<file path="config.mk">
export PLATFORM = ihp-sg13g2
export DESIGN_NAME = pipe_ctrl_flat
export DESIGN_NICKNAME = d
export VERILOG_FILES = /design/src/rtl/pipe_ctrl_if.sv /design/src/rtl/pipe_ctrl.sv /design/src/flat_wrapper.sv
export SDC_FILE = /design/constraint.sdc
export NUM_CORES = 1
export LEC_CHECK = 0
export BUFFER_PORTS_ARGS = -buffer_cell sg13g2_buf_2
export CORE_AREA = 18 18 81 84
export CTS_CLUSTER_DIAMETER = 100
export DETAILED_ROUTE_END_ITERATION = 16
export DIE_AREA = 0 0 99 102
export PLACE_DENSITY = 0.33
export SLEW_MARGIN = 10
export SYNTH_ARGS = -nofsm -noshare
export SYNTH_HDL_FRONTEND = slang
export SYNTH_SLANG_ARGS = --single-unit
</file>
<file path="constraint.sdc">
create_clock -name clk -period 1.3 [get_ports clk]
set_input_delay 0.195 -clock clk [delete_from_list [all_inputs] [get_ports clk]]
set_output_delay 0.195 -clock clk [all_outputs]
set_load 0.01 [all_outputs]
</file>
<file path="src/rtl/pipe_ctrl_if.sv">
// Pipeline control interface: groups the hazard/memory/branch/irq inputs
// and the per-stage enable/flush outputs of pipe_ctrl.
//   master : the pipeline environment (drives requests, receives controls)
//   slave  : pipe_ctrl (receives requests, drives controls)
interface pipe_ctrl_if;
    // requests into the sequencer
    logic wpcir;        // 0 = interlock, PC and IF/ID hold
    logic hz_flush;     // bubble into ID/EX
    logic redirect;     // taken branch/jump in ID
    logic imem_ready;   // instruction word valid
    logic dmem_req;     // MEM stage accesses data memory
    logic dmem_ready;   // data access completes
    logic irq;          // level interrupt request
    // controls out of the sequencer
    logic pc_en;
    logic pc_sel_vec;
    logic ifid_en;
    logic ifid_flush;
    logic idex_en;
    logic idex_flush;
    logic exmem_en;
    logic memwb_en;
    logic irq_ack;
    logic busy;

    modport master (
        output wpcir, hz_flush, redirect, imem_ready, dmem_req, dmem_ready, irq,
        input  pc_en, pc_sel_vec, ifid_en, ifid_flush, idex_en, idex_flush,
               exmem_en, memwb_en, irq_ack, busy
    );

    modport slave (
        input  wpcir, hz_flush, redirect, imem_ready, dmem_req, dmem_ready, irq,
        output pc_en, pc_sel_vec, ifid_en, ifid_flush, idex_en, idex_flush,
               exmem_en, memwb_en, irq_ack, busy
    );
endinterface

</file>
<file path="src/rtl/pipe_ctrl.sv">
// pipe_ctrl: central sequencer for the 5-stage pipeline.
// Merges interlock, memory waits, branch redirect and interrupt request into
// per-stage enables and bubble controls. An interrupt drains the pipe for
// DRAIN_CYCLES cycles, then vectors the PC for one cycle.
// Ports:
//   clk       core clock
//   rst_n     asynchronous active-low reset
//   bus       pipe_ctrl_if.slave (requests in, stage controls out)
//   stall_cnt / flush_cnt  performance counters, present only when the
//             macro PIPE_PERF_CNT_EN is defined
// Outputs are combinational from the registered FSM state and current inputs.
module pipe_ctrl #(
    parameter int unsigned DRAIN_CYCLES = 3,
    parameter int unsigned DRAIN_W      = 2,
    parameter int unsigned PERF_W       = 32
) (
    input  logic             clk,
    input  logic             rst_n,
    pipe_ctrl_if.slave       bus
`ifdef PIPE_PERF_CNT_EN
    ,
    output logic [PERF_W-1:0] stall_cnt,
    output logic [PERF_W-1:0] flush_cnt
`endif
);

    if (DRAIN_CYCLES < 1 || (2 ** DRAIN_W) <= DRAIN_CYCLES) begin : g_bad_drain_cfg
        $error("pipe_ctrl: DRAIN_W too narrow for DRAIN_CYCLES");
    end
    if (PERF_W < 1) begin : g_bad_perf_cfg
        $error("pipe_ctrl: PERF_W must be at least 1");
    end

    typedef enum logic [1:0] {RUN, DRAIN, VECTOR} state_t;

    state_t             state;
    logic [DRAIN_W-1:0] cnt;
    logic               post_vec;   // first RUN cycle after VECTOR ignores irq

    logic mem_wait;
    logic interlock;
    logic pc_en, pc_sel_vec, ifid_en, ifid_flush, idex_en, idex_flush;
    logic exmem_en, memwb_en, irq_ack;

    assign mem_wait  = bus.dmem_req & ~bus.dmem_ready;
    assign interlock = ~bus.wpcir;

    always_comb begin
        pc_en      = 1'b0;
        pc_sel_vec = 1'b0;
        ifid_en    = 1'b0;
        ifid_flush = 1'b0;
        idex_en    = 1'b0;
        idex_flush = 1'b0;
        exmem_en   = 1'b0;
        memwb_en   = 1'b0;
        irq_ack    = 1'b0;
        if (!rst_n) begin
            ifid_flush = 1'b1;
            idex_flush = 1'b1;
        end else if (!mem_wait) begin
            pc_en      = 1'b1;
            ifid_en    = 1'b1;
            idex_en    = 1'b1;
            exmem_en   = 1'b1;
            memwb_en   = 1'b1;
            idex_flush = interlock | bus.hz_flush;
            unique case (state)
                RUN: begin
                    if (interlock) begin
                        pc_en   = 1'b0;
                        ifid_en = 1'b0;
                    end else if (bus.hz_flush) begin
                        // bubble into ID/EX only; redirect waits
                    end else if (bus.redirect) begin
                        ifid_flush = 1'b1;
                    end else if (!bus.imem_ready) begin
                        pc_en      = 1'b0;
                        ifid_flush = 1'b1;
                    end
                end
                DRAIN: begin
                    // fetch suppressed; a redirect here is covered by the IF/ID squash
                    pc_en      = 1'b0;
                    ifid_flush = 1'b1;
                end
                VECTOR: begin
                    pc_sel_vec = 1'b1;
                    irq_ack    = 1'b1;
                    ifid_flush = 1'b1;
                end
                default: ;
            endcase
        end
    end

    assign bus.pc_en      = pc_en;
    assign bus.pc_sel_vec = pc_sel_vec;
    assign bus.ifid_en    = ifid_en;
    assign bus.ifid_flush = ifid_flush;
    assign bus.idex_en    = idex_en;
    assign bus.idex_flush = idex_flush;
    assign bus.exmem_en   = exmem_en;
    assign bus.memwb_en   = memwb_en;
    assign bus.irq_ack    = irq_ack;
    assign bus.busy       = (state != RUN);

    // A memory wait freezes the sequencer in every state.
    always_ff @(posedge clk or negedge rst_n) begin
        if (!rst_n) begin
            state    <= RUN;
            cnt      <= '0;
            post_vec <= 1'b0;
        end else if (!mem_wait) begin
            unique case (state)
                RUN: begin
                    post_vec <= 1'b0;
                    if (bus.irq && !interlock && !post_vec) begin
                        state <= DRAIN;
                        cnt   <= DRAIN_W'(DRAIN_CYCLES);
                    end
                end
                DRAIN: begin
                    cnt <= cnt - DRAIN_W'(1);
                    if (cnt == DRAIN_W'(1)) state <= VECTOR;
                end
                VECTOR: begin
                    state    <= RUN;
                    post_vec <= 1'b1;
                end
                default: state <= RUN;
            endcase
        end
    end

`ifdef PIPE_PERF_CNT_EN
    always_ff @(posedge clk or negedge rst_n) begin
        if (!rst_n) begin
            stall_cnt <= '0;
            flush_cnt <= '0;
        end else begin
            if (!pc_en)                    stall_cnt <= stall_cnt + PERF_W'(1);
            if (ifid_flush || idex_flush)  flush_cnt <= flush_cnt + PERF_W'(1);
        end
    end
`endif

endmodule

</file>
<file path="src/flat_wrapper.sv">
// flat-port wrapper written by rule: the top's interface ports become plain ports
module pipe_ctrl_flat 
#(
    parameter int unsigned DRAIN_CYCLES = 3,
    parameter int unsigned DRAIN_W      = 2,
    parameter int unsigned PERF_W       = 32
)
  (clk, rst_n, bus_wpcir, bus_hz_flush, bus_redirect, bus_imem_ready, bus_dmem_req, bus_dmem_ready, bus_irq, bus_pc_en, bus_pc_sel_vec, bus_ifid_en, bus_ifid_flush, bus_idex_en, bus_idex_flush, bus_exmem_en, bus_memwb_en, bus_irq_ack, bus_busy);
  pipe_ctrl_if bus_i ();
  input  logic clk;
  input  logic rst_n;
  input wire logic [$bits(bus_i.wpcir)-1:0] bus_wpcir;
  input wire logic [$bits(bus_i.hz_flush)-1:0] bus_hz_flush;
  input wire logic [$bits(bus_i.redirect)-1:0] bus_redirect;
  input wire logic [$bits(bus_i.imem_ready)-1:0] bus_imem_ready;
  input wire logic [$bits(bus_i.dmem_req)-1:0] bus_dmem_req;
  input wire logic [$bits(bus_i.dmem_ready)-1:0] bus_dmem_ready;
  input wire logic [$bits(bus_i.irq)-1:0] bus_irq;
  output wire logic [$bits(bus_i.pc_en)-1:0] bus_pc_en;
  output wire logic [$bits(bus_i.pc_sel_vec)-1:0] bus_pc_sel_vec;
  output wire logic [$bits(bus_i.ifid_en)-1:0] bus_ifid_en;
  output wire logic [$bits(bus_i.ifid_flush)-1:0] bus_ifid_flush;
  output wire logic [$bits(bus_i.idex_en)-1:0] bus_idex_en;
  output wire logic [$bits(bus_i.idex_flush)-1:0] bus_idex_flush;
  output wire logic [$bits(bus_i.exmem_en)-1:0] bus_exmem_en;
  output wire logic [$bits(bus_i.memwb_en)-1:0] bus_memwb_en;
  output wire logic [$bits(bus_i.irq_ack)-1:0] bus_irq_ack;
  output wire logic [$bits(bus_i.busy)-1:0] bus_busy;
  assign bus_i.wpcir = bus_wpcir;
  assign bus_i.hz_flush = bus_hz_flush;
  assign bus_i.redirect = bus_redirect;
  assign bus_i.imem_ready = bus_imem_ready;
  assign bus_i.dmem_req = bus_dmem_req;
  assign bus_i.dmem_ready = bus_dmem_ready;
  assign bus_i.irq = bus_irq;
  assign bus_pc_en = bus_i.pc_en;
  assign bus_pc_sel_vec = bus_i.pc_sel_vec;
  assign bus_ifid_en = bus_i.ifid_en;
  assign bus_ifid_flush = bus_i.ifid_flush;
  assign bus_idex_en = bus_i.idex_en;
  assign bus_idex_flush = bus_i.idex_flush;
  assign bus_exmem_en = bus_i.exmem_en;
  assign bus_memwb_en = bus_i.memwb_en;
  assign bus_irq_ack = bus_i.irq_ack;
  assign bus_busy = bus_i.busy;
  pipe_ctrl #(.DRAIN_CYCLES(DRAIN_CYCLES), .DRAIN_W(DRAIN_W), .PERF_W(PERF_W)) u_core (.clk(clk), .rst_n(rst_n), .bus(bus_i));
endmodule
</file>
==> results of run 1 <==
-- cell usage in the layout (no fill, tap or decap), drive strengths merged, types with 2 or more instances in the layout --
cell type	n
buf	23
nor2	5
dfrbpq	5
o21ai	4
inv	4
a21oi	3
nor3	3
nand3b	3
nor2b	3
a21o	2
nand2	2
and2	2
nand2b	2
-- cells by family after synthesis --
kind of cell / after synthesis
AND/OR/NAND/NOR: 25
buffers and inverters: 7
AO/OA/AOI/OAI: 10
multiplexers: 1
flip-flops: 5
-- through the flow --
stage | setup slack (ns) | std cells
after floorplan | 0.413 | 48
after global placement | 0.380 | 64
after detailed placement | 0.356 | 64
after CTS | 0.297 | 68
after global routing | 0.212 | 68
final | 0.310 | 68
-- power by group --
| part | switching (µW) | internal (µW) | total, µW |
|---|---|---|---|
| Sequential | 39.0 | 297 | 336 |
| Clock | 42.1 | 47.6 | 89.9 |
| Combinational | 122 | 138 | 260 |
| Total | 203 | 483 | 687 |
-- final timing paths --
kind                                   end  slack (ns)  cells after the start
max                         bus_pc_sel_vec        0.31                      3
max reg2reg                  u_core.cnt[0]        0.53                      4
min reg2reg                  u_core.cnt[0]        0.34                      2
max in group asynchronous  u_core.post_vec        0.97                      1
min in group asynchronous    u_core.cnt[0]        0.31                      1
min                        u_core.state[1]        0.27                      3
-- layer usage --
layer / GRT usage (%) / share of wire, %
Metal2: 5.88 / 46
Metal3: 4.76 / 53
Metal5: 0 / 0
Metal4: 0 / 0.18
-- registers in the layout, summed over array words and instances (netlist names) --
register	count
u_core.post_vec	1
u_core.cnt	2
u_core.state	2
-- layout make-up --
class / instances / area (µm²) / area share [%]
inverter: 3 / 16.3 / 1.91
timing repair buffer: 20 / 178 / 20.9
clock inverter: 1 / 5.44 / 0.638
clock buffer: 3 / 27.2 / 3.19
sequential: 5 / 245 / 28.7
multi-input combinational: 36 / 381 / 44.7
-- worst register-to-register path: stages, from the launching register on --
cell	delay (ns)
sg13g2_dfrbpq_1	0.21
sg13g2_buf_1	0.16
sg13g2_buf_1	0.12
sg13g2_nor2_1	0.04
sg13g2_a221oi_1	0.12
==> reports/results.md, run 1 <==
## Run status
- outcome: completed

## GRT
- antenna violations before repair: 0
- GR Overflow Total: 0
- total global-route track usage: 2.64%
- number of global-route vias before repair: 434
- wire length of the first global-routing pass: 2.69 mm
- largest net degree at the start of global routing: 9

## Worst hold path
- path category of the worst min-delay check: in2reg
- beginning of the worst hold path: bus_dmem_req

## Clock tree
- number of H-tree branching levels: 1
- later-pin clock latency in the skew report: 0.15 ns
- clock sink count: 5
- hold_buf cts: 0
- buffer depth of the longest clock path: 2
- buffer count from post-CTS setup fixing: 0
- post-cts repair resize count: 0
- clock slew at reported path FFs: 0.04 ns
- number of buffers inserted during clock tree synthesis: 3
- clock tree root driver cell: sg13g2_buf_2
- TritonCTS clock tree: built

## Critical path
- timing startpoint of the critical path: u_core.state[1]
- critical-path maximum fanout: 7
- cell with the largest stage delay on the worst path: sg13g2_dfrbpq_1
- Critical path buffers and inverters: 2
- arrival time of data at the critical path endpoint: 0.79 ns
- r2r startpoint: u_core.state[0]
- kind of start point of the critical path: register
- Crit path largest cell delay: 0.24 ns
- kind of end point of the critical path: output port
- Req. time, crit path: 1.11 ns
- critical setup path kind: reg2out
- crit-path leading delay family: buffers and inverters
- CP Cell Sequence: inv_1, nor3_1, buf_2

## Routing
- Metal3 Wirelength: 910 µm
- sum of routed wire segments on Metal2: 792 µm
- drt first pass iters: 2
- Antenna Nets Post-Route: 0
- 1st-iter DRT viols: 5
- routed vias/inst: 5.54
- routed len/inst: 25.1 µm
- sum of Metal4 wire segment lengths after detailed routing: 3 µm
- Routed WL: 1.71 mm
- via count: 377
- Remaining DRCs: 0

## Synthesis
- register bit total from synthesis: 5
- prevailing post-synth register cell: sg13g2_dfrbpq_1
- fraction of synthesized cell area in xor and xnor cells: 0%
- share of synthesized area spent on multiplexers: 2.90%
- area fraction in compound gates after synthesis: 15.0%
- sequential-to-total area share from yosys stat: 35.6%
- Yosys top cell area share: 35.6%
- combinational family with the most area after synthesis: simple AND/OR/NAND/NOR gates
- Post-Syn Area: 688 µm²
- Yosys top cell by area: sg13g2_dfrbpq_1
- library cells used by synthesis: 23
- simple logic cell fraction of the synthesized area: 37.5%
- top post-synthesis cells by count: 5 x sg13g2_dfrbpq_1, 5 x sg13g2_nor2_1, 4 x sg13g2_o21ai_1
- Syn Inst Count: 48
- mean cell area of the mapped netlist: 14.3 µm²
- Ys Warns: 1
- net count after synthesis: 57
- largest cells by area after synthesis: sg13g2_dfrbpq_1 36%, sg13g2_nand3b_1 5.5%, sg13g2_nor2_1 5.3%

## Power
- power after layout: 687 µW
- power per standard cell area: 805 nW/µm²
- leakage power figure: 0.195 µW
- Max rail drop VDD: 1.40 mV

## Die
- die area: 10100 µm²
- starting utilization of the core area: 17.1%
- Die Span X: 99 µm
- Std-Cell Rows: 17
- Tap Count: 0
- Std-Cell Core Area: 4010 µm²
- boundary pin count: 19
- chip height: 102 µm

## STA
- minimum clock period after layout: 0.990 ns
- final-report max-slew violation count: 0
- Final Hold Fails: 0
- max-fanout violation count: 0
- worst slew margin relative to its limit: 93.7%
- fin crit share: 76.1%
- RSZ-0062 raised after global routing: no
- Max Clock Freq: 1.01 GHz
- hold slack: 0.268 ns
- worst-case clock skew: 0.00383 ns
- number of endpoints failing setup at the final stage: 0
- worst-margin pin slew: 0.158 ns
- Setup TNS: 0 ns

## Cells and area
- post-route cell area: 853 µm²
- number of nets in the layout: 78
- core occupancy in the finished layout: 21.3%
- share of cells above drive strength 1: 36.8%
- diode count: 0
- layout-stage area growth over the synthesis result: 24.0%
- Layout fillers: 315

## Place
- placed wire-length estimate after detailed placement: 1.39 mm
- placement-stage cell area: 820 µm²
- total of buffers placed on input and output ports: 18
- global placement routability congestion: 0.534

## Job
- number of max-cap violations: 0

No activity file was read; power rests on OpenSTA's default activity.
==> inputs of run 2 (changes only) <==
- PLACE_DENSITY: 0.33 -> 0.34
- clock period: 1.3 -> 0.83 ns (I/O delays scaled with it)
==> reports/results.md, run 2 (synthesis results as in run 1) <==
## Cells and area
- diode count: 0, unchanged
- Regs by FF count: u_core.cnt (2), u_core.state (2), u_core.post_vec (1)
- post-route cell area: 962 µm², +13%
- most frequent standard cell in the layout excluding fill and tap cells: sg13g2_buf_2
- layout-stage area growth over the synthesis result: 39.8%
- share of cells above drive strength 1: 48.1%, +11 points
- number of nets in the layout: 87, +12%
- commonest cells after routing, fill and taps aside: 26 x sg13g2_buf_2, 6 x sg13g2_buf_1, 5 x sg13g2_nor2_1, 4 x sg13g2_o21ai_1

## Critical path
- kind of start point of the critical path: register
- r2r startpoint: u_core.state[1]
- timing startpoint of the critical path: u_core.state[1]
- critical-path maximum fanout: 4, -3
- kind of end point of the critical path: output port
- Req. time, crit path: 0.71 ns, -0.40 ns
- arrival time of data at the critical path endpoint: 0.74 ns, -0.05 ns
- critical setup path kind: reg2out

## Run status
- outcome: finished, violations left
- violated checks: negative setup slack

## GRT
- total global-route track usage: 2.86%, +0.22 points
- largest net degree at the start of global routing: 9, unchanged
- antenna violations before repair: 0, unchanged
- number of global-route vias before repair: 473, +9.0%
- GR Overflow Total: 0, unchanged
- wire length of the first global-routing pass: 3.00 mm, +12%

## Clock tree
- clock tree root driver cell: sg13g2_buf_2
- hold_buf cts: 0, unchanged
- buffer depth of the longest clock path: 2, unchanged
- TritonCTS clock tree: built
- later-pin clock latency in the skew report: 0.14 ns, about the same
- clock slew at reported path FFs: 0.04 ns, about the same
- number of H-tree branching levels: 1, unchanged
- number of buffers inserted during clock tree synthesis: 3, unchanged
- clock sink count: 5, unchanged

## STA
- Setup WS post-layout: -0.0320 ns, -0.342 ns
- Max Clock Freq: 1.16 GHz
- worst-case clock skew: 0.00533 ns, +0.00150 ns
- hold slack: 0.231 ns, -0.0370 ns
- final-report max-slew violation count: 0, unchanged
- minimum clock period after layout: 0.862 ns
- max-fanout violation count: 0, unchanged
- Final Hold Fails: 0, unchanged
- fin crit share: 104%
- worst-margin pin slew: 0.165 ns, +0.00693 ns
- RSZ-0062 raised after global routing: yes
- worst slew margin relative to its limit: 93.4%, -0.28 points
- number of endpoints failing setup at the final stage: 2, +2

## Power
- cell internal pwr: 836 µW, +73%
- share of power burned in combinational logic: 45.8%, +7.9 points
- power per standard cell area: 1250 nW/µm², +55%
- power spent charging and discharging nets: 367 µW, +81%
- Max rail drop VDD: 3.12 mV, +120%
- switching fraction of total power: 30.5%, +0.90 points
- leakage power figure: 0.192 µW, -1.6%
- Clk network pwr share: 11.1%, -2.0 points
- sequential share of power: 43.0%, -6.0 points

## Die
- Die Span X: 99 µm, unchanged
- die area: 10100 µm², unchanged
- boundary pin count: 19, unchanged
- chip height: 102 µm, unchanged
- Std-Cell Rows: 17, unchanged
- Std-Cell Core Area: 4010 µm², unchanged
- starting utilization of the core area: 17.1%, unchanged
- Tap Count: 0, unchanged

## Place
- global placement routability congestion: 0.528, -1.1%
- total of buffers placed on input and output ports: 18, unchanged
- placed wire-length estimate after detailed placement: 1.41 mm, +1.6%
- placement-stage cell area: 846 µm², +3.1%

## Routing
- drt first pass iters: 4, +2
- 1st-iter DRT viols: 17, +12
- routed len/inst: 23.3 µm, -7.0%
- routed vias/inst: 5.44, -1.8%
- via count: 419, +11%
- Routed WL: 1.80 mm, +5.3%
- Remaining DRCs: 0, unchanged
- Antenna Nets Post-Route: 0, unchanged

## Worst hold path
- beginning of the worst hold path: bus_irq
- path category of the worst min-delay check: in2reg

## Job
- number of max-cap violations: 0, unchanged

run 2: cell count changes in the layout (fill, tap and decap cells not counted):
cell,previous run,this run
sg13g2_a21oi_1,3,1
sg13g2_a21oi_2,0,2
sg13g2_buf_1,2,6
sg13g2_buf_2,21,26
sg13g2_dfrbpq_1,5,3
sg13g2_dfrbpq_2,0,2
sg13g2_inv_1,4,3
sg13g2_inv_4,0,1
sg13g2_nor3_1,3,1
sg13g2_nor3_2,0,2
run 2: layout make-up:
cell class                 instances  area (µm²)
clock buffer                       3        27.2
clock inverter                     1        5.44
fill                             296        3050
inverter                           3        21.8
multi-input combinational         36         406
sequential                         5         249
timing repair buffer              29         252
run 2: final timing paths:
path / slack [ns] / to / depth (start not counted)
max in group asynchronous: 0.43 / u_core.post_vec / 2
setup reg to reg: 0.01 / u_core.state[0] / 6
min in group asynchronous: 0.37 / u_core.state[1] / 2
hold reg to reg: 0.34 / u_core.post_vec / 1
setup / recovery: -0.03 / bus_ifid_flush / 4
hold / removal: 0.23 / u_core.cnt[0] / 3
run 2: routing by layer:
metal | vias up | GRT usage [%] | routed length [µm]
Metal1 | 226 | - | -
Metal2 | 185 | 7.01 | 866
Metal3 | 8 | 4.65 | 908
Metal4 | 0 | 0 | 22
Metal5 | - | 0 | 0
run 2: per-stage QoR:
| step | setup slack [ns] | total power [µW] | TNS, ns | instances | util (%) |
|---|---|---|---|---|---|
| 6_report | -0.0320 | 1200 | -0.0401 | 77 | 24.0 |
| 4_1_cts | -0.0142 | 1190 | -0.0499 | 77 | 23.7 |
| 3_3_place_gp | 0.0839 | 971 | 0 | 67 | 21.1 |
| 2_1_floorplan | 0.0841 | 841 | 0 | 48 | - |
| 3_5_place_dp | 0.0534 | 963 | 0 | 67 | 21.1 |
| 5_1_grt | -0.0869 | 1300 | -0.319 | 77 | 24.0 |
run 2: what timing repair did:
item,CTS,global route
setup buffers,6,1
gates resized for setup,7,4
hold endpoints to repair,0,0
pin swaps,2,4
endpoints found under the setup margin,4,7
run 2: power groups by stage:
stage          Sequential [µW]  Combinational, µW  Clock, µW
2_1_floorplan              513                328          0
3_3_place_gp               521                450          0
3_5_place_dp               522                441          0
4_1_cts                    524                525        138
5_1_grt                    529                621        147
6_report                   518                552        134
run 2: critical path, cell delays in order (launching register included):
cell and delay, ns:
sg13g2_dfrbpq_2 0.20, sg13g2_or2_1 0.15, sg13g2_a21oi_2 0.08, sg13g2_o21ai_1 0.07, sg13g2_buf_2 0.09
